This run uses the IHP SG13G2 PDK with a modified .lib file. The gates' delay, capacitance and power values were changed, so the results differ from those of the original IHP SG13G2. The other PDK files (.lef, .gds, wire RC) are unchanged.

**src/rtl/dtcore32_mem_arbiter.sv**
```systemverilog
// dtcore32_mem_arbiter: shares one memory bus port between fetch and data, one transaction in flight
module dtcore32_mem_arbiter #(
  parameter int STARVE_LIMIT   = 4,
  parameter int TIMEOUT_CYCLES = 255
) (
  input  logic        clk_i,
  input  logic        rst_i,
  input  logic        imem_req_i,
  input  logic [31:0] imem_addr_i,
  input  logic        imem_kill_i,
  output logic [31:0] imem_rdata_o,
  output logic        imem_rvalid_o,
  output logic        imem_err_o,
  output logic        imem_busy_o,
  input  logic        dmem_req_i,
  input  logic        dmem_we_i,
  input  logic [3:0]  dmem_wstrb_i,
  input  logic [31:0] dmem_addr_i,
  input  logic [31:0] dmem_wdata_i,
  output logic [31:0] dmem_rdata_o,
  output logic        dmem_rvalid_o,
  output logic        dmem_err_o,
  output logic        dmem_busy_o,
  output logic        bus_req_o,
  output logic        bus_we_o,
  output logic [3:0]  bus_wstrb_o,
  output logic [31:0] bus_addr_o,
  output logic [31:0] bus_wdata_o,
  input  logic        bus_gnt_i,
  input  logic        bus_rvalid_i,
  input  logic [31:0] bus_rdata_i
);
  typedef enum logic [1:0] {IDLE, ADDR, RESP} state_t;
  state_t state, state_n;
  logic src, src_n, drop, drop_n;
  logic [3:0] starve_cnt, starve_n;
  logic [7:0] tmo_cnt, tmo_n;
  logic imem_act, win_d, win_i, sel_i, req, done, tmo;
  assign imem_act = imem_req_i & ~imem_kill_i;
  assign win_d = (state == IDLE) & ~rst_i & dmem_req_i & ((starve_cnt < 4'(STARVE_LIMIT)) | ~imem_act);
  assign win_i = (state == IDLE) & ~rst_i & ~win_d & imem_act;
  assign done = (state == RESP) & ~rst_i & bus_rvalid_i;
  assign tmo = (TIMEOUT_CYCLES != 0) & (state != IDLE) & ~rst_i & ~done & (tmo_cnt == 8'(TIMEOUT_CYCLES - 1));
  assign sel_i = (state == IDLE) ? win_i : src;
  assign req = win_d | win_i | ((state == ADDR) & ~rst_i);
  always_ff @(posedge clk_i) begin
    if (rst_i) begin
      state      <= IDLE;
      src        <= 1'b0;
      drop       <= 1'b0;
      starve_cnt <= '0;
      tmo_cnt    <= '0;
    end else begin
      state      <= state_n;
      src        <= src_n;
      drop       <= drop_n;
      starve_cnt <= starve_n;
      tmo_cnt    <= tmo_n;
    end
  end
  always_comb begin
    state_n  = (state == IDLE) ? ((win_d | win_i) ? (bus_gnt_i ? RESP : ADDR) : IDLE) :
               (done | tmo) ? IDLE : ((state == ADDR) & bus_gnt_i) ? RESP : state;
    src_n    = (win_d | win_i) ? win_i : src;
    drop_n   = (state != IDLE) & ~(done | tmo) & (drop | (imem_kill_i & src));
    starve_n = win_i ? 4'd0 : (win_d & imem_act) ? starve_cnt + 4'd1 : starve_cnt;
    tmo_n    = (state == IDLE) ? 8'd0 : tmo_cnt + 8'd1;
  end
  always_comb begin
    bus_req_o     = req;
    bus_we_o      = req & ~sel_i & dmem_we_i;
    bus_wstrb_o   = (req & ~sel_i) ? dmem_wstrb_i : 4'd0;
    bus_addr_o    = req ? (sel_i ? imem_addr_i : dmem_addr_i) : 32'd0;
    bus_wdata_o   = (req & ~sel_i) ? dmem_wdata_i : 32'd0;
    imem_rdata_o  = bus_rdata_i;
    dmem_rdata_o  = bus_rdata_i;
    imem_rvalid_o = done & src & ~drop & ~imem_kill_i;
    dmem_rvalid_o = done & ~src;
    imem_err_o    = tmo & src & ~drop & ~imem_kill_i;
    dmem_err_o    = tmo & ~src;
    imem_busy_o   = ~rst_i & imem_act & ~imem_rvalid_o & ~imem_err_o;
    dmem_busy_o   = ~rst_i & dmem_req_i & ~dmem_rvalid_o & ~dmem_err_o;
  end
endmodule

```
**config.mk**
```make
export PLATFORM = ihp-sg13g2
export DESIGN_NAME = dtcore32_mem_arbiter
export DESIGN_NICKNAME = d
export VERILOG_FILES = /design/src/rtl/dtcore32_mem_arbiter.sv
export SDC_FILE = /design/constraint.sdc
export NUM_CORES = 1
export LEC_CHECK = 0
export ABC_AREA = 0
export BUFFER_PORTS_ARGS = -buffer_cell sg13g2_buf_2
export CAP_MARGIN = 20
export CORE_MARGIN = 25
export CORE_UTILIZATION = 35
export DETAILED_ROUTE_END_ITERATION = 8
export GPL_TIMING_DRIVEN = 0
export LIB_FILES = /design/modified/sg13g2_stdcell_typ_1p20V_25C.lib
export PLACE_DENSITY = 0.72
export SYNTH_ARGS = -nofsm -noshare
export SYNTH_HDL_FRONTEND = slang
export SYNTH_SLANG_ARGS = --single-unit
```
**constraint.sdc**
```tcl
create_clock -name clk_i -period 2.7 [get_ports clk_i]
set_input_delay 0.135 -clock clk_i [delete_from_list [all_inputs] [get_ports clk_i]]
set_output_delay 0.135 -clock clk_i [all_outputs]
set_load 0.005 [all_outputs]
```
**ihp-sg13g2_excerpts/config.mk**
```make
# From ihp-sg13g2/config.mk (excerpt)
# The design's config.mk overrides what is set with ?=.
export DONT_USE_CELLS += \
sg13g2_lgcp_1 \
sg13g2_sighold \
sg13g2_slgcp_1 \
sg13g2_dfrbp_2
export MIN_ROUTING_LAYER    ?= Metal2
export MAX_ROUTING_LAYER    ?= Metal5
```
**ihp-sg13g2_excerpts/tech.lef**
```lef
# From ihp-sg13g2/lef/sg13g2_tech.lef (excerpt)
LAYER Metal1
  TYPE ROUTING ;
  DIRECTION HORIZONTAL ;
  PITCH 0.42 ;
  WIDTH 0.16 ;
END Metal1
LAYER Metal2
  TYPE ROUTING ;
  DIRECTION VERTICAL ;
  PITCH 0.48 ;
  WIDTH 0.20 ;
END Metal2
LAYER Metal3
  TYPE ROUTING ;
  DIRECTION HORIZONTAL ;
  PITCH 0.42 ;
  WIDTH 0.20 ;
END Metal3
LAYER Metal4
  TYPE ROUTING ;
  DIRECTION VERTICAL ;
  PITCH 0.48 ;
  WIDTH 0.20 ;
END Metal4
LAYER Metal5
  TYPE ROUTING ;
  DIRECTION HORIZONTAL ;
  PITCH 0.42 ;
  WIDTH 0.20 ;
END Metal5
# From ihp-sg13g2/lef/sg13g2_stdcell.lef (excerpt)
SITE CoreSite
  CLASS CORE ;
  SIZE 0.48 BY 3.78 ;
END CoreSite
```
**ihp-sg13g2_excerpts/setRC.tcl**
```tcl
# From ihp-sg13g2/setRC.tcl (excerpt)
# kohm/um and pF/um, for estimates until the routed wires are extracted.
set_layer_rc -layer Metal2 -resistance 2.53519E-03 -capacitance 1.69121E-04
set_layer_rc -layer Metal3 -resistance 1.54329E-03 -capacitance 1.82832E-04
set_layer_rc -layer Metal4 -resistance 6.31424E-04 -capacitance 1.66454E-04
set_layer_rc -layer Metal5 -resistance 6.84051E-04 -capacitance 8.57431E-05
set_wire_rc -signal -resistance 2.07259E-03 -capacitance 1.73072E-04
set_wire_rc -clock -resistance 2.48603E-03 -capacitance 1.44812E-04
```
**ihp-sg13g2_excerpts/modified/cells.lib**
```liberty
/* Modified .lib (not the original IHP SG13G2 values) */
/* Excerpt of the modified library that the flow read. Cells: for some kinds of gate, the type with
   the most total area after synthesis of the first run. It also covers part of the worst setup path
   after synthesis of the first run. Some of that path's arcs have their delay table, with only the
   index points near the path's slews and loads. Of an arc's conditions, only those that set its
   delay on the path are kept. Further tables are examples, with their first few index points only.
   Other cells, attributes and tables are omitted. */
/* /design/modified/sg13g2_stdcell_typ_1p20V_25C.lib (modified) */
library (sg13g2_stdcell_typ_1p20V_25C) {
  delay_model : table_lookup;
  capacitive_load_unit (1,pf);
  leakage_power_unit : "1pW";
  time_unit : "1ns";
  voltage_unit : "1V";
  nom_voltage : 1.2;
  power_lut_template (POWER_7x7ds1) {
    variable_1 : input_transition_time;
    variable_2 : total_output_net_capacitance;
  }
  lu_table_template (TIMING_DELAY_7x7ds1) {
    variable_1 : input_net_transition;
    variable_2 : total_output_net_capacitance;
  }
  power_lut_template (passive_POWER_7x1ds1) {
    variable_1 : input_transition_time;
  }
  cell (sg13g2_a21o_1) {
    area : 12.7008;
    pin (X) {
      direction : "output";
      function : "((A1*A2)+B1)";
      timing () {
        related_pin : "A2";
        timing_sense : positive_unate;
        timing_type : combinational;
        when : "!B1";
        cell_fall (TIMING_DELAY_7x7ds1) {
          index_1 ("0.0186, 0.0966");
          index_2 ("0.001, 0.0234");
          values ( \
            "0.127702, 0.209592", \
            "0.167391, 0.250116" \
          );
        }
      }
    }
    pin (A1) {
      direction : "input";
      capacitance : 0.00353285;
    }
    pin (A2) {
      direction : "input";
      capacitance : 0.00364954;
    }
    pin (B1) {
      direction : "input";
      capacitance : 0.00342112;
    }
  }
  cell (sg13g2_a21oi_1) {
    area : 9.072;
    cell_leakage_power : 58.3833;
    pin (Y) {
      direction : "output";
      function : "!((A1*A2)+B1)";
    }
    pin (A1) {
      direction : "input";
      capacitance : 0.0039181;
    }
    pin (A2) {
      direction : "input";
      capacitance : 0.00396434;
    }
    pin (B1) {
      direction : "input";
      capacitance : 0.00374178;
    }
  }
  cell (sg13g2_a22oi_1) {
    area : 10.8486;
    pin (Y) {
      direction : "output";
      function : "!((A1*A2)+(B1*B2))";
      timing () {
        related_pin : "B2";
        timing_sense : negative_unate;
        timing_type : combinational;
        when : "(A1 * !A2)";
        cell_rise (TIMING_DELAY_7x7ds1) {
          index_1 ("0.0186, 0.0966");
          index_2 ("0.001, 0.0234, 0.039");
          values ( \
            "0.0620735, 0.230241, 0.344599", \
            "0.0974322, 0.275149, 0.389951" \
          );
        }
      }
    }
    pin (A1) {
      direction : "input";
      capacitance : 0.00403469;
    }
    pin (A2) {
      direction : "input";
      capacitance : 0.0040244;
    }
    pin (B1) {
      direction : "input";
      capacitance : 0.00394923;
    }
    pin (B2) {
      direction : "input";
      capacitance : 0.00392001;
    }
  }
  cell (sg13g2_and2_1) {
    area : 9.072;
    cell_leakage_power : 63.3006;
    pin (X) {
      direction : "output";
      function : "(A*B)";
      timing () {
        related_pin : "A";
        timing_sense : positive_unate;
        timing_type : combinational;
        cell_rise (TIMING_DELAY_7x7ds1) {
          index_1 ("0.0186, 0.0966, 0.174");
          index_2 ("0.001, 0.0234");
          values ( \
            "0.0477342, 0.097259", \
            "0.0709108, 0.121136", \
            "0.0861199, 0.13694" \
          );
        }
      }
    }
    pin (A) {
      direction : "input";
      capacitance : 0.00259341;
    }
    pin (B) {
      direction : "input";
      capacitance : 0.00258684;
    }
  }
  cell (sg13g2_buf_1) {
    area : 7.2576;
    cell_leakage_power : 110.317;
    pin (X) {
      direction : "output";
      function : "A";
      internal_power () {
        related_pin : "A";
        rise_power (POWER_7x7ds1) {
          index_1 ("0.0186, 0.0966");
          index_2 ("0.001, 0.0234");
          values ( \
            "0.00708588, 0.00759428", \
            "0.00674938, 0.0071661" \
          );
        }
      }
    }
    pin (A) {
      direction : "input";
      capacitance : 0.00269343;
    }
  }
  cell (sg13g2_buf_16) {
    area : 45.36;
    pin (X) {
      direction : "output";
      function : "A";
      timing () {
        related_pin : "A";
        timing_sense : positive_unate;
        timing_type : combinational;
        cell_rise (TIMING_DELAY_7x7ds1) {
          index_1 ("0.0186, 0.0966");
          index_2 ("0.001, 0.3744");
          values ( \
            "0.0447757, 0.103954", \
            "0.074888, 0.135021" \
          );
        }
      }
    }
    pin (A) {
      direction : "input";
      capacitance : 0.0202894;
    }
  }
  cell (sg13g2_buf_4) {
    area : 14.5152;
    pin (X) {
      direction : "output";
      function : "A";
      timing () {
        related_pin : "A";
        timing_sense : positive_unate;
        timing_type : combinational;
        cell_rise (TIMING_DELAY_7x7ds1) {
          index_1 ("0.0966, 0.174, 0.3294");
          index_2 ("0.001, 0.0936");
          values ( \
            "0.0900496, 0.151483", \
            "0.113655, 0.177067", \
            "0.148813, 0.216518" \
          );
        }
      }
    }
    pin (A) {
      direction : "input";
      capacitance : 0.00440556;
    }
  }
  cell (sg13g2_dfrbpq_1) {
    area : 48.9888;
    cell_leakage_power : 444.149;
    pin (Q) {
      direction : "output";
      function : "IQ";
      timing () {
        related_pin : "CLK";
        timing_sense : non_unate;
        timing_type : rising_edge;
        cell_fall (TIMING_DELAY_7x7ds1) {
          index_1 ("0.0186, 0.0966, 0.174");
          index_2 ("0.001, 0.0234, 0.039");
          values ( \
            "0.114171, 0.154747, 0.180361", \
            "0.142002, 0.182671, 0.208386", \
            "0.160711, 0.201359, 0.227046" \
          );
        }
      }
    }
    pin (CLK) {
      direction : "input";
      capacitance : 0.00312974;
      internal_power () {
        rise_power (passive_POWER_7x1ds1) {
          index_1 ("0.0186, 0.0966, 0.174");
          values ( \
            "0.0206575, 0.0199351, 0.0199845" \
          );
        }
      }
    }
    pin (D) {
      direction : "input";
      capacitance : 0.00160417;
    }
    pin (RESET_B) {
      direction : "input";
      capacitance : 0.00574793;
    }
    ff (IQ,IQN) {
      clear : "RESET_B'";
      clocked_on : "CLK";
      next_state : "D";
    }
  }
  cell (sg13g2_inv_1) {
    area : 5.4432;
    cell_leakage_power : 44.1022;
    pin (Y) {
      direction : "output";
      function : "!(A)";
      timing () {
        related_pin : "A";
        timing_sense : negative_unate;
        timing_type : combinational;
        cell_rise (TIMING_DELAY_7x7ds1) {
          index_1 ("0.0186, 0.0966");
          index_2 ("0.001, 0.0234, 0.039");
          values ( \
            "0.0189195, 0.0781051, 0.117886", \
            "0.0366467, 0.117189, 0.158555" \
          );
        }
      }
    }
    pin (A) {
      direction : "input";
      capacitance : 0.00358431;
    }
  }
  cell (sg13g2_mux2_1) {
    area : 18.144;
    cell_leakage_power : 155.194;
    pin (X) {
      direction : "output";
      function : "(!S*A0)+(S*A1)";
      timing () {
        related_pin : "S";
        timing_sense : negative_unate;
        timing_type : combinational;
        when : "(A0 * !A1)";
        cell_fall (TIMING_DELAY_7x7ds1) {
          index_1 ("0.0186, 0.0966");
          index_2 ("0.001, 0.0234");
          values ( \
            "0.187119, 0.276323", \
            "0.232189, 0.321296" \
          );
        }
      }
    }
    pin (A0) {
      direction : "input";
      capacitance : 0.00367033;
    }
    pin (A1) {
      direction : "input";
      capacitance : 0.00380769;
    }
    pin (S) {
      direction : "input";
      capacitance : 0.00666641;
    }
  }
  cell (sg13g2_nand2b_1) {
    area : 9.072;
    cell_leakage_power : 105.467;
    pin (Y) {
      direction : "output";
      function : "!(!A_N*B)";
      timing () {
        related_pin : "A_N";
        timing_sense : positive_unate;
        timing_type : combinational;
        cell_rise (TIMING_DELAY_7x7ds1) {
          index_1 ("0.0186, 0.0966");
          index_2 ("0.001, 0.0234");
          values ( \
            "0.0380256, 0.085821", \
            "0.062372, 0.110584" \
          );
        }
      }
    }
    pin (A_N) {
      direction : "input";
      capacitance : 0.00233187;
    }
    pin (B) {
      direction : "input";
      capacitance : 0.00314638;
    }
  }
  cell (sg13g2_nor3_1) {
    area : 9.072;
    cell_leakage_power : 91.2807;
    pin (Y) {
      direction : "output";
      function : "!(A+B+C)";
      timing () {
        related_pin : "A";
        timing_sense : negative_unate;
        timing_type : combinational;
        cell_rise (TIMING_DELAY_7x7ds1) {
          index_1 ("0.0186, 0.0966");
          index_2 ("0.001, 0.0234, 0.039");
          values ( \
            "0.0591103, 0.212214, 0.317349", \
            "0.0788018, 0.233298, 0.338763" \
          );
        }
      }
      internal_power () {
        related_pin : "C";
        rise_power (POWER_7x7ds1) {
          index_1 ("0.0186, 0.0966");
          index_2 ("0.001, 0.0234, 0.039");
          values ( \
            "0.00474049, 0.00526194, 0.00525167", \
            "0.00452506, 0.00491958, 0.00494364" \
          );
        }
      }
    }
    pin (A) {
      direction : "input";
      capacitance : 0.00286043;
    }
    pin (B) {
      direction : "input";
      capacitance : 0.00287115;
    }
    pin (C) {
      direction : "input";
      capacitance : 0.00275382;
    }
  }
  cell (sg13g2_o21ai_1) {
    area : 9.072;
    cell_leakage_power : 108.91;
    pin (Y) {
      direction : "output";
      function : "!((A1+A2)*B1)";
      timing () {
        related_pin : "A1";
        timing_sense : negative_unate;
        timing_type : combinational;
        cell_rise (TIMING_DELAY_7x7ds1) {
          index_1 ("0.0186, 0.0966, 0.174");
          index_2 ("0.001, 0.0234, 0.039");
          values ( \
            "0.082215, 0.275061, 0.40711", \
            "0.117278, 0.314919, 0.447317", \
            "0.140077, 0.349031, 0.481913" \
          );
        }
      }
    }
    pin (A1) {
      direction : "input";
      capacitance : 0.00289953;
    }
    pin (A2) {
      direction : "input";
      capacitance : 0.00287292;
    }
    pin (B1) {
      direction : "input";
      capacitance : 0.00276028;
    }
  }
  cell (sg13g2_or2_1) {
    area : 9.072;
    cell_leakage_power : 74.6817;
    pin (X) {
      direction : "output";
      function : "(A+B)";
      timing () {
        related_pin : "A";
        timing_sense : positive_unate;
        timing_type : combinational;
        cell_fall (TIMING_DELAY_7x7ds1) {
          index_1 ("0.0186, 0.0966, 0.174");
          index_2 ("0.001, 0.0234");
          values ( \
            "0.0704735, 0.119606", \
            "0.0927869, 0.142544", \
            "0.108372, 0.159408" \
          );
        }
      }
    }
    pin (A) {
      direction : "input";
      capacitance : 0.00286375;
    }
    pin (B) {
      direction : "input";
      capacitance : 0.00266466;
    }
  }
  cell (sg13g2_tiehi) {
    area : 7.2576;
    cell_leakage_power : 29.033;
    pin (L_HI) {
      direction : "output";
      function : "1";
    }
  }
  cell (sg13g2_xor2_1) {
    area : 14.5152;
    cell_leakage_power : 190.362;
    pin (X) {
      direction : "output";
      function : "(A^B)";
      timing () {
        related_pin : "A";
        timing_sense : non_unate;
        timing_type : combinational;
        cell_rise (TIMING_DELAY_7x7ds1) {
          index_1 ("0.0186, 0.0966, 0.174");
          index_2 ("0.001, 0.0234");
          values ( \
            "0.0616625, 0.2002", \
            "0.0917066, 0.234955", \
            "0.110093, 0.264212" \
          );
        }
      }
    }
    pin (A) {
      direction : "input";
      capacitance : 0.00528565;
    }
    pin (B) {
      direction : "input";
      capacitance : 0.00472476;
    }
  }
}
```
Results with the modified .lib:
* Cells and area after synthesis of the first run, for the excerpt's cell types
** Cells by type
- nor3_1 :: number 107, area of all instances 970.7 µm²
- dfrbpq_1 :: number 16, area of all instances 783.8 µm²
- buf_1 :: number 86, area of all instances 624.2 µm²
- inv_1 :: number 105, area of all instances 571.5 µm²
- mux2_1 :: number 30, area of all instances 544.3 µm²
- buf_16 :: number 3, area of all instances 136.1 µm²
- a21oi_1 :: number 10, area of all instances 90.7 µm²
- xor2_1 :: number 5, area of all instances 72.6 µm²
- nand2b_1 :: number 6, area of all instances 54.4 µm²
- buf_4 :: number 2, area of all instances 29.0 µm²
- and2_1 :: number 3, area of all instances 27.2 µm²
- o21ai_1 :: number 3, area of all instances 27.2 µm²
- or2_1 :: number 3, area of all instances 27.2 µm²
- a21o_1 :: number 1, area of all instances 12.7 µm²
- a22oi_1 :: number 1, area of all instances 10.8 µm²
- tiehi :: number 1, area of all instances 7.3 µm²
- types not in the excerpt (16) :: number 51, area of all instances 517.1 µm²
- all cells :: number 433, area of all instances 4506.9 µm²

* Slew, load and delay along the worst setup path after synthesis of the first run
Ideal clock, no wire load.
** Launch
- Kind :: reg2out
- Launch clock arrival :: 0.0000 ns
** Arc by arc
- dfrbpq_1 :: arc CLK -> Q, transitions rise -> fall, slew at the input 0.0000 ns, output load 0.0055 pF, arc delay 0.1156 ns
- or2_1 :: arc A -> X, transitions fall -> fall, slew at the input 0.0202 ns, output load 0.0114 pF, arc delay 0.0937 ns
- a21o_1 :: arc A2 -> X, transitions fall -> fall, slew at the input 0.0396 ns, output load 0.0078 pF, arc delay 0.1633 ns
- a22oi_1 :: arc B2 -> Y, transitions fall -> rise, slew at the input 0.0528 ns, output load 0.0046 pF, arc delay 0.1052 ns
- buf_4 :: arc A -> X, transitions rise -> rise, slew at the input 0.1005 ns, output load 0.0753 pF, arc delay 0.1406 ns
- buf_16 :: arc A -> X, transitions rise -> rise, slew at the input 0.0727 ns, output load 0.0673 pF, arc delay 0.0763 ns
- mux2_1 :: arc S -> X, transitions rise -> fall, slew at the input 0.0262 ns, output load 0.0050 pF, arc delay 0.2075 ns
** At the end point
- Arrival time :: 0.9022 ns
- Required time :: 2.5650 ns
- Path slack :: 1.6628 ns

Results with the modified .lib:
==> metrics.txt, run 1 <==
Metal3 wire length 8410 um; Achievable Freq 581 MHz; clk sinks 16; Rows 29; status finished clean; Routed Metal2 length 9610 um; CP Class flop to primary output; Tightest Hold Check Type primary input to flop; clk root buf buf_4; post-synthesis cell area 0.00451 mm2; Routed WL 18400 um; pin count of the biggest net entering global routing 9; P per Cell Area 181 mW/mm2; worst reg2reg startpoint state[1]; reg-to-reg setup timing slack 1.72 ns; Worst path slowest cell mux2_1; Remaining DRCs 0; initial antenna violation count 0; slowest stage delay, CP 0.30 ns; number of well taps 0; leak pwr 227 nW; starting density of the core 0.364; uppermost layer routed Metal4; Post-CTS Setup Repair Bufs 0; DR pass1 iterations 4; maximum buffer depth of the clock tree 2; Fin. Hold Viols 0; max-fanout violation count 0; Worst VDD drop 0.00363 V; Ys Warns 1; total global routing track utilization 0.0870; Critical Path RT 2.57 ns; Die W 163 um; CTS resizes 0; H-tree lvl count 2; layout cell share with drive strength beyond 1 0.363; Hold Crit Start bus_gnt_i; clock buffer count from CTS 5; setup_tns 0 ns; ANT cells 0; wire length per cell 25.3 um; top fanout value on the critical path 8; CP Launch Type flop; Core Util, Final 0.576; nets@finish 869; Final period util 0.637; number of DRC markers after the initial detailed-route iteration 168; Hold Crit Depth 2; WHS 0.128 ns; DR vias/cell 4.71; max_slew headroom 0.897; Non-Filler Instances 727; Final min period 1.72 ns; Syn Area/Cell 10.4 um2; path depth of the worst reg2reg path 7; Mapped Cells 433; register area share after synthesis 0.174; Final HPWL DP 16800 um; R2R Path End state[1]; placed cells 722; CTS tree done; Worst Setup End Kind primary output; Cell variety after synth 32; GRT overflow 0; skew final 0.00117 ns; Worst-path clk slew 0.03 ns; crit path cell chain buf_8, buf_1, or2_1, buf_4, nor3_1, a22oi_1, buf_4, buf_16, buf_1, mux2_1, buf_2; Die Y 163 um; port bufs 247; endpoints failing setup 0; Syn-to-layout area delta 58.1%; Placeable Area 0.0124 mm2; CTS Hold Buffers Added 0; I/O pins 280; Vias 3423; Metal4 wire length 351 um; max-slew violations 0; Final GP Congestion 0.666; remaining antenna violation count 0; CP Data Arrival Time 1.59 ns; RSZ-0062 raised after global routing no; Seq cells post-synth 16; DIE AREA 0.0267 mm2; Hold Path Sink state[0]; first-pass GRT wire length 25700 um; worst skew pair latency 0.14 ns; Max Cap Viol 0; worst slew pin tran 0.259 ns; vias in the first global route 3442
registers in the layout, summed over array words and instances (netlist names):
name	cells
drop	1
tmo_cnt	8
state	2
starve_cnt	4
src	1
Yosys cell counts (all sizes together):
library cell  number  area, um2
inv              105        572
xor2               5       72.6
and4               1       14.5
xnor2              2       29.0
nor4               1       10.9
a21o               1       12.7
buf               92        813
a221oi             2       29.0
a21oi             12        120
a22oi              1       10.8
nand3b             1       12.7
nor3             107        971
dfrbpq            16        784
nand2b             7       68.9
and3               1       12.7
o21ai              3       27.2
nand4              1       10.9
nand3              6       54.4
nor2b              8       76.2
tiehi              1       7.26
nor2              15        109
or2                3       27.2
mux2              32        584
and2               3       27.2
nand2              7       50.8
cell type report:
cell class / instances / area [um2]
timing repair buffer: 274 / 2440
clock buffer: 5 / 72.6
inverter: 105 / 572
fill: 776 / 5240
tie: 16 / 116
buffer: 92 / 813
sequential: 16 / 784
multi-input combinational: 219 / 2330
metal layers:
metal	up-vias	global-route usage
Metal1	1871	-
Metal2	1496	0.216
Metal3	56	0.139
Metal4	0	0.00137
Metal5	-	0
worst max-delay path: cells and delay by family (launching register included):
kind            cells  cell delay [ns]
flops               1             0.14
buf+inv             7             0.75
mux                 1             0.30
simple gates        2             0.11
compound gates      1             0.14
cell families after synthesis:
logic type	Yosys count	share of synthesized area
buffers and inverters	197	0.307
other	1	0.00161
flip-flops	16	0.174
AND/OR/NAND/NOR	161	0.321
XOR/XNOR	7	0.0225
AO/OA/AOI/OAI	19	0.0443
multiplexers	32	0.130
layout by cell type (no fill, tap or decap), types with 2 or more instances in the layout:
cell type,synthesis,layout
a21oi_1,10,10
a21oi_2,2,2
a221oi_1,2,2
and2_1,3,3
buf_1,86,113
buf_16,3,3
buf_2,0,247
buf_4,2,7
dfrbpq_1,16,16
inv_1,105,105
mux2_1,30,30
mux2_2,2,2
nand2_1,7,7
nand2b_1,6,6
nand3_1,6,6
nor2_1,15,15
nor2b_1,7,7
nor3_1,107,107
o21ai_1,3,3
or2_1,3,3
tiehi,1,16
xnor2_1,2,2
xor2_1,5,5
power breakdown:
part / total [W] / internal (W) / switching, W
registers: 0.000629 / 0.000622 / 0.00000696
clock network: 0.000141 / 0.0000842 / 0.0000571
logic: 0.000523 / 0.000299 / 0.000223
total: 0.00129 / 0.00101 / 0.000287
worst max-delay path by stage:
stage	start	to	cells past startpoint
CTS	state[1]	bus_addr_o[8]	11
floorplan	starve_cnt[3]	bus_addr_o[10]	6
global placement	rst_i	bus_addr_o[19]	8
finish	state[1]	bus_addr_o[8]	11
detailed placement	state[1]	bus_addr_o[8]	11
global route	state[1]	bus_addr_o[15]	11
metrics by stage:
step | power, W | setup WS, ns | area, um2
after floorplan | 0.000900 | 1.66 | 4620
after global placement | 0.00113 | 1.40 | 6860
after detailed placement | 0.00116 | 1.12 | 7050
after CTS | 0.00130 | 0.947 | 7130
after global routing | 0.00135 | 0.860 | 7130
final | 0.00129 | 0.979 | 7130
(Power assumes the default switching activity.)
==> run 2: changes to the inputs <==
- clock period: 2.7 -> 1.65 ns (I/O delays scaled with it)
Results with the modified .lib:
==> run 2 against run 1 <==
  * Critical path depth did not move
  * Register-to-register slack lost 1.0 ns
  * First-iteration DRC count increased by 12%
  * Global-route usage about the same
  * Via count is 0.50% lower
  * Wire length is 0.12% lower
  * Clock skew stayed put
  * Sequential power increased by 64%
  * Combinational power up 64%
  * Largest cell class unchanged
  * Highest routed layer unchanged
==> metrics.txt, run 2 (same netlist as run 1, synthesis figures left out) <==
status finished clean; Final period util 0.913; total power 0.00212 W (+64%); Net Sw Frac 0.222 (-0.000466); Power Internal 0.00165 W (+64%); vias in the first global route 3440 (-0.058%); Syn-to-layout area delta 58.6%; top flop regs tmo_cnt (8), starve_cnt (4), state (2); ANT cells 0 (unchanged); DP Worst Slack 0.123 ns (-0.998 ns); Final HPWL DP 16800 um (unchanged); max-fanout violation count 0 (unchanged); CTS Hold Buffers Added 0 (unchanged); number of DRC markers after the initial detailed-route iteration 188 (+12%); setup_tns 0 ns (unchanged); Metal2 Track Usage GR 0.216 (about the same); number of well taps 0 (unchanged); DR vias/cell 4.67 (-0.77%); Routed WL 18300 um (-0.12%); worst skew pair latency 0.14 ns (about the same); GR Util Metal4 0.00137 (unchanged); CP Data Arrival Time 1.42 ns (-0.17 ns); Die W 163 um (unchanged); GRT Metal3 Usage 0.139 (unchanged); Final GP Congestion 0.666 (unchanged); Remaining DRCs 0 (unchanged); max-slew violations 0 (unchanged); most frequent cells in the layout 251 x buf_2, 111 x buf_1, 107 x nor3_1; commonest non-fill, non-tap cell in the layout buf_2; starting density of the core 0.364 (unchanged); skew final 0.00117 ns (unchanged); GRT overflow 0 (unchanged); busiest layer in global routing Metal2; P per Cell Area 296 mW/mm2 (+63%); top fanout value on the critical path 8 (unchanged); I/O pins 280 (unchanged); worst slew pin tran 0.259 ns (unchanged); CTS tree done; clk root buf buf_4; total global routing track utilization 0.0869 (about the same); clk sinks 16 (unchanged); CP Class flop to primary output; Vias 3406 (-0.50%); CP Launch Type flop; first-pass GRT wire length 25700 um (about the same); max reg flops 8 (unchanged); Non-Filler Instances 729 (+0.28%); DIE AREA 0.0267 mm2 (unchanged); Die Y 163 um (unchanged); endpoints failing setup 0 (unchanged); nets@finish 871 (+0.23%); Psw 0.000470 W (+64%); Rows 29 (unchanged); remaining antenna violation count 0 (unchanged); Fin. Hold Viols 0 (unchanged); H-tree lvl count 2 (unchanged); Worst Setup End Kind primary output; Max Cap Viol 0 (unchanged); Clk pwr share 0.109 (about the same); Placeable Area 0.0124 mm2 (unchanged); max_slew headroom 0.897 (unchanged); Biggest register tmo_cnt; Worst-path clk slew 0.03 ns (about the same); RSZ-0062 raised after global routing no; Critical Path RT 1.57 ns (-1.00 ns); leak pwr 227 nW (about the same); Worst VDD drop 0.00594 V (+64%); initial antenna violation count 0 (unchanged); min setup slack post-route 0.143 ns (-0.836 ns); wire length per cell 25.2 um (-0.39%); DR pass1 iterations 4 (unchanged); placed cells 722 (unchanged); sequential fraction of design power 0.485 (about the same); port bufs 247 (unchanged); maximum buffer depth of the clock tree 2 (unchanged); logic gate share of total power 0.405 (about the same); Final min period 1.51 ns; Achievable Freq 664 MHz; Tightest Hold Check Type primary input to flop; layout cell share with drive strength beyond 1 0.368 (+0.00449); pin count of the biggest net entering global routing 9 (unchanged); clock buffer count from CTS 5 (unchanged)
-- run 2: repair_timing --
| action | CTS | global route |
|---|---|---|
| gates resized for setup | 3 | 1 |
| setup buffers | 0 | 2 |
| setup endpoints to repair | 24 | 24 |
-- run 2: worst paths after layout --
check | from | end | slack, ns | cells past startpoint
max | state[1] | bus_addr_o[4] | 0.14 | 11
min reg2reg | starve_cnt[3] | starve_cnt[3] | 0.20 | 1
min | bus_gnt_i | state[0] | 0.08 | 2
max reg2reg | state[1] | state[1] | 0.72 | 7
-- run 2: final cells by class --
cell class | count | area [um2]
fillers | 772 | 5220
clock buffers | 5 | 72.6
plain buffers | 92 | 813
tie cells | 16 | 116
repair buffers | 276 | 2460
multi-input cells | 219 | 2330
inverters | 105 | 572
flip-flops and latches | 16 | 784
-- run 2: critical path, stage by stage, from the launching register on --
cell      delay [ns]
dfrbpq_1        0.14
buf_8           0.05
buf_2           0.09
or2_1           0.07
buf_4           0.08
nor3_1          0.03
a22oi_1         0.14
buf_4           0.15
buf_16          0.07
buf_2           0.13
mux2_1          0.26
buf_2           0.08
-- run 2: stage by stage --
| stage | util | hold slack (ns) | instance area (um2) |
|---|---|---|---|
| after floorplan | - | 0.159 | 4620 |
| after global placement | 0.555 | 0.192 | 6860 |
| after detailed placement | 0.570 | 0.200 | 7050 |
| after CTS | 0.577 | 0.0717 | 7130 |
| after global routing | 0.578 | 0.0753 | 7150 |
| final | 0.578 | 0.0757 | 7150 |
-- run 2: routing by layer --
layer,routed length [um],part of all wire
Metal2,9660,0.53
Metal3,8410,0.46
Metal4,274,0.015
Metal5,0,0
-- run 2: power by group through the flow --
stage	Sequential (W)	Clock (W)	Combinational, W
floorplan	0.00103	0	0.000440
global placement	0.00104	0	0.000806
detailed placement	0.00104	0	0.000857
CTS	0.00103	0.000238	0.000862
global route	0.00103	0.000257	0.000935
finish	0.00103	0.000231	0.000859
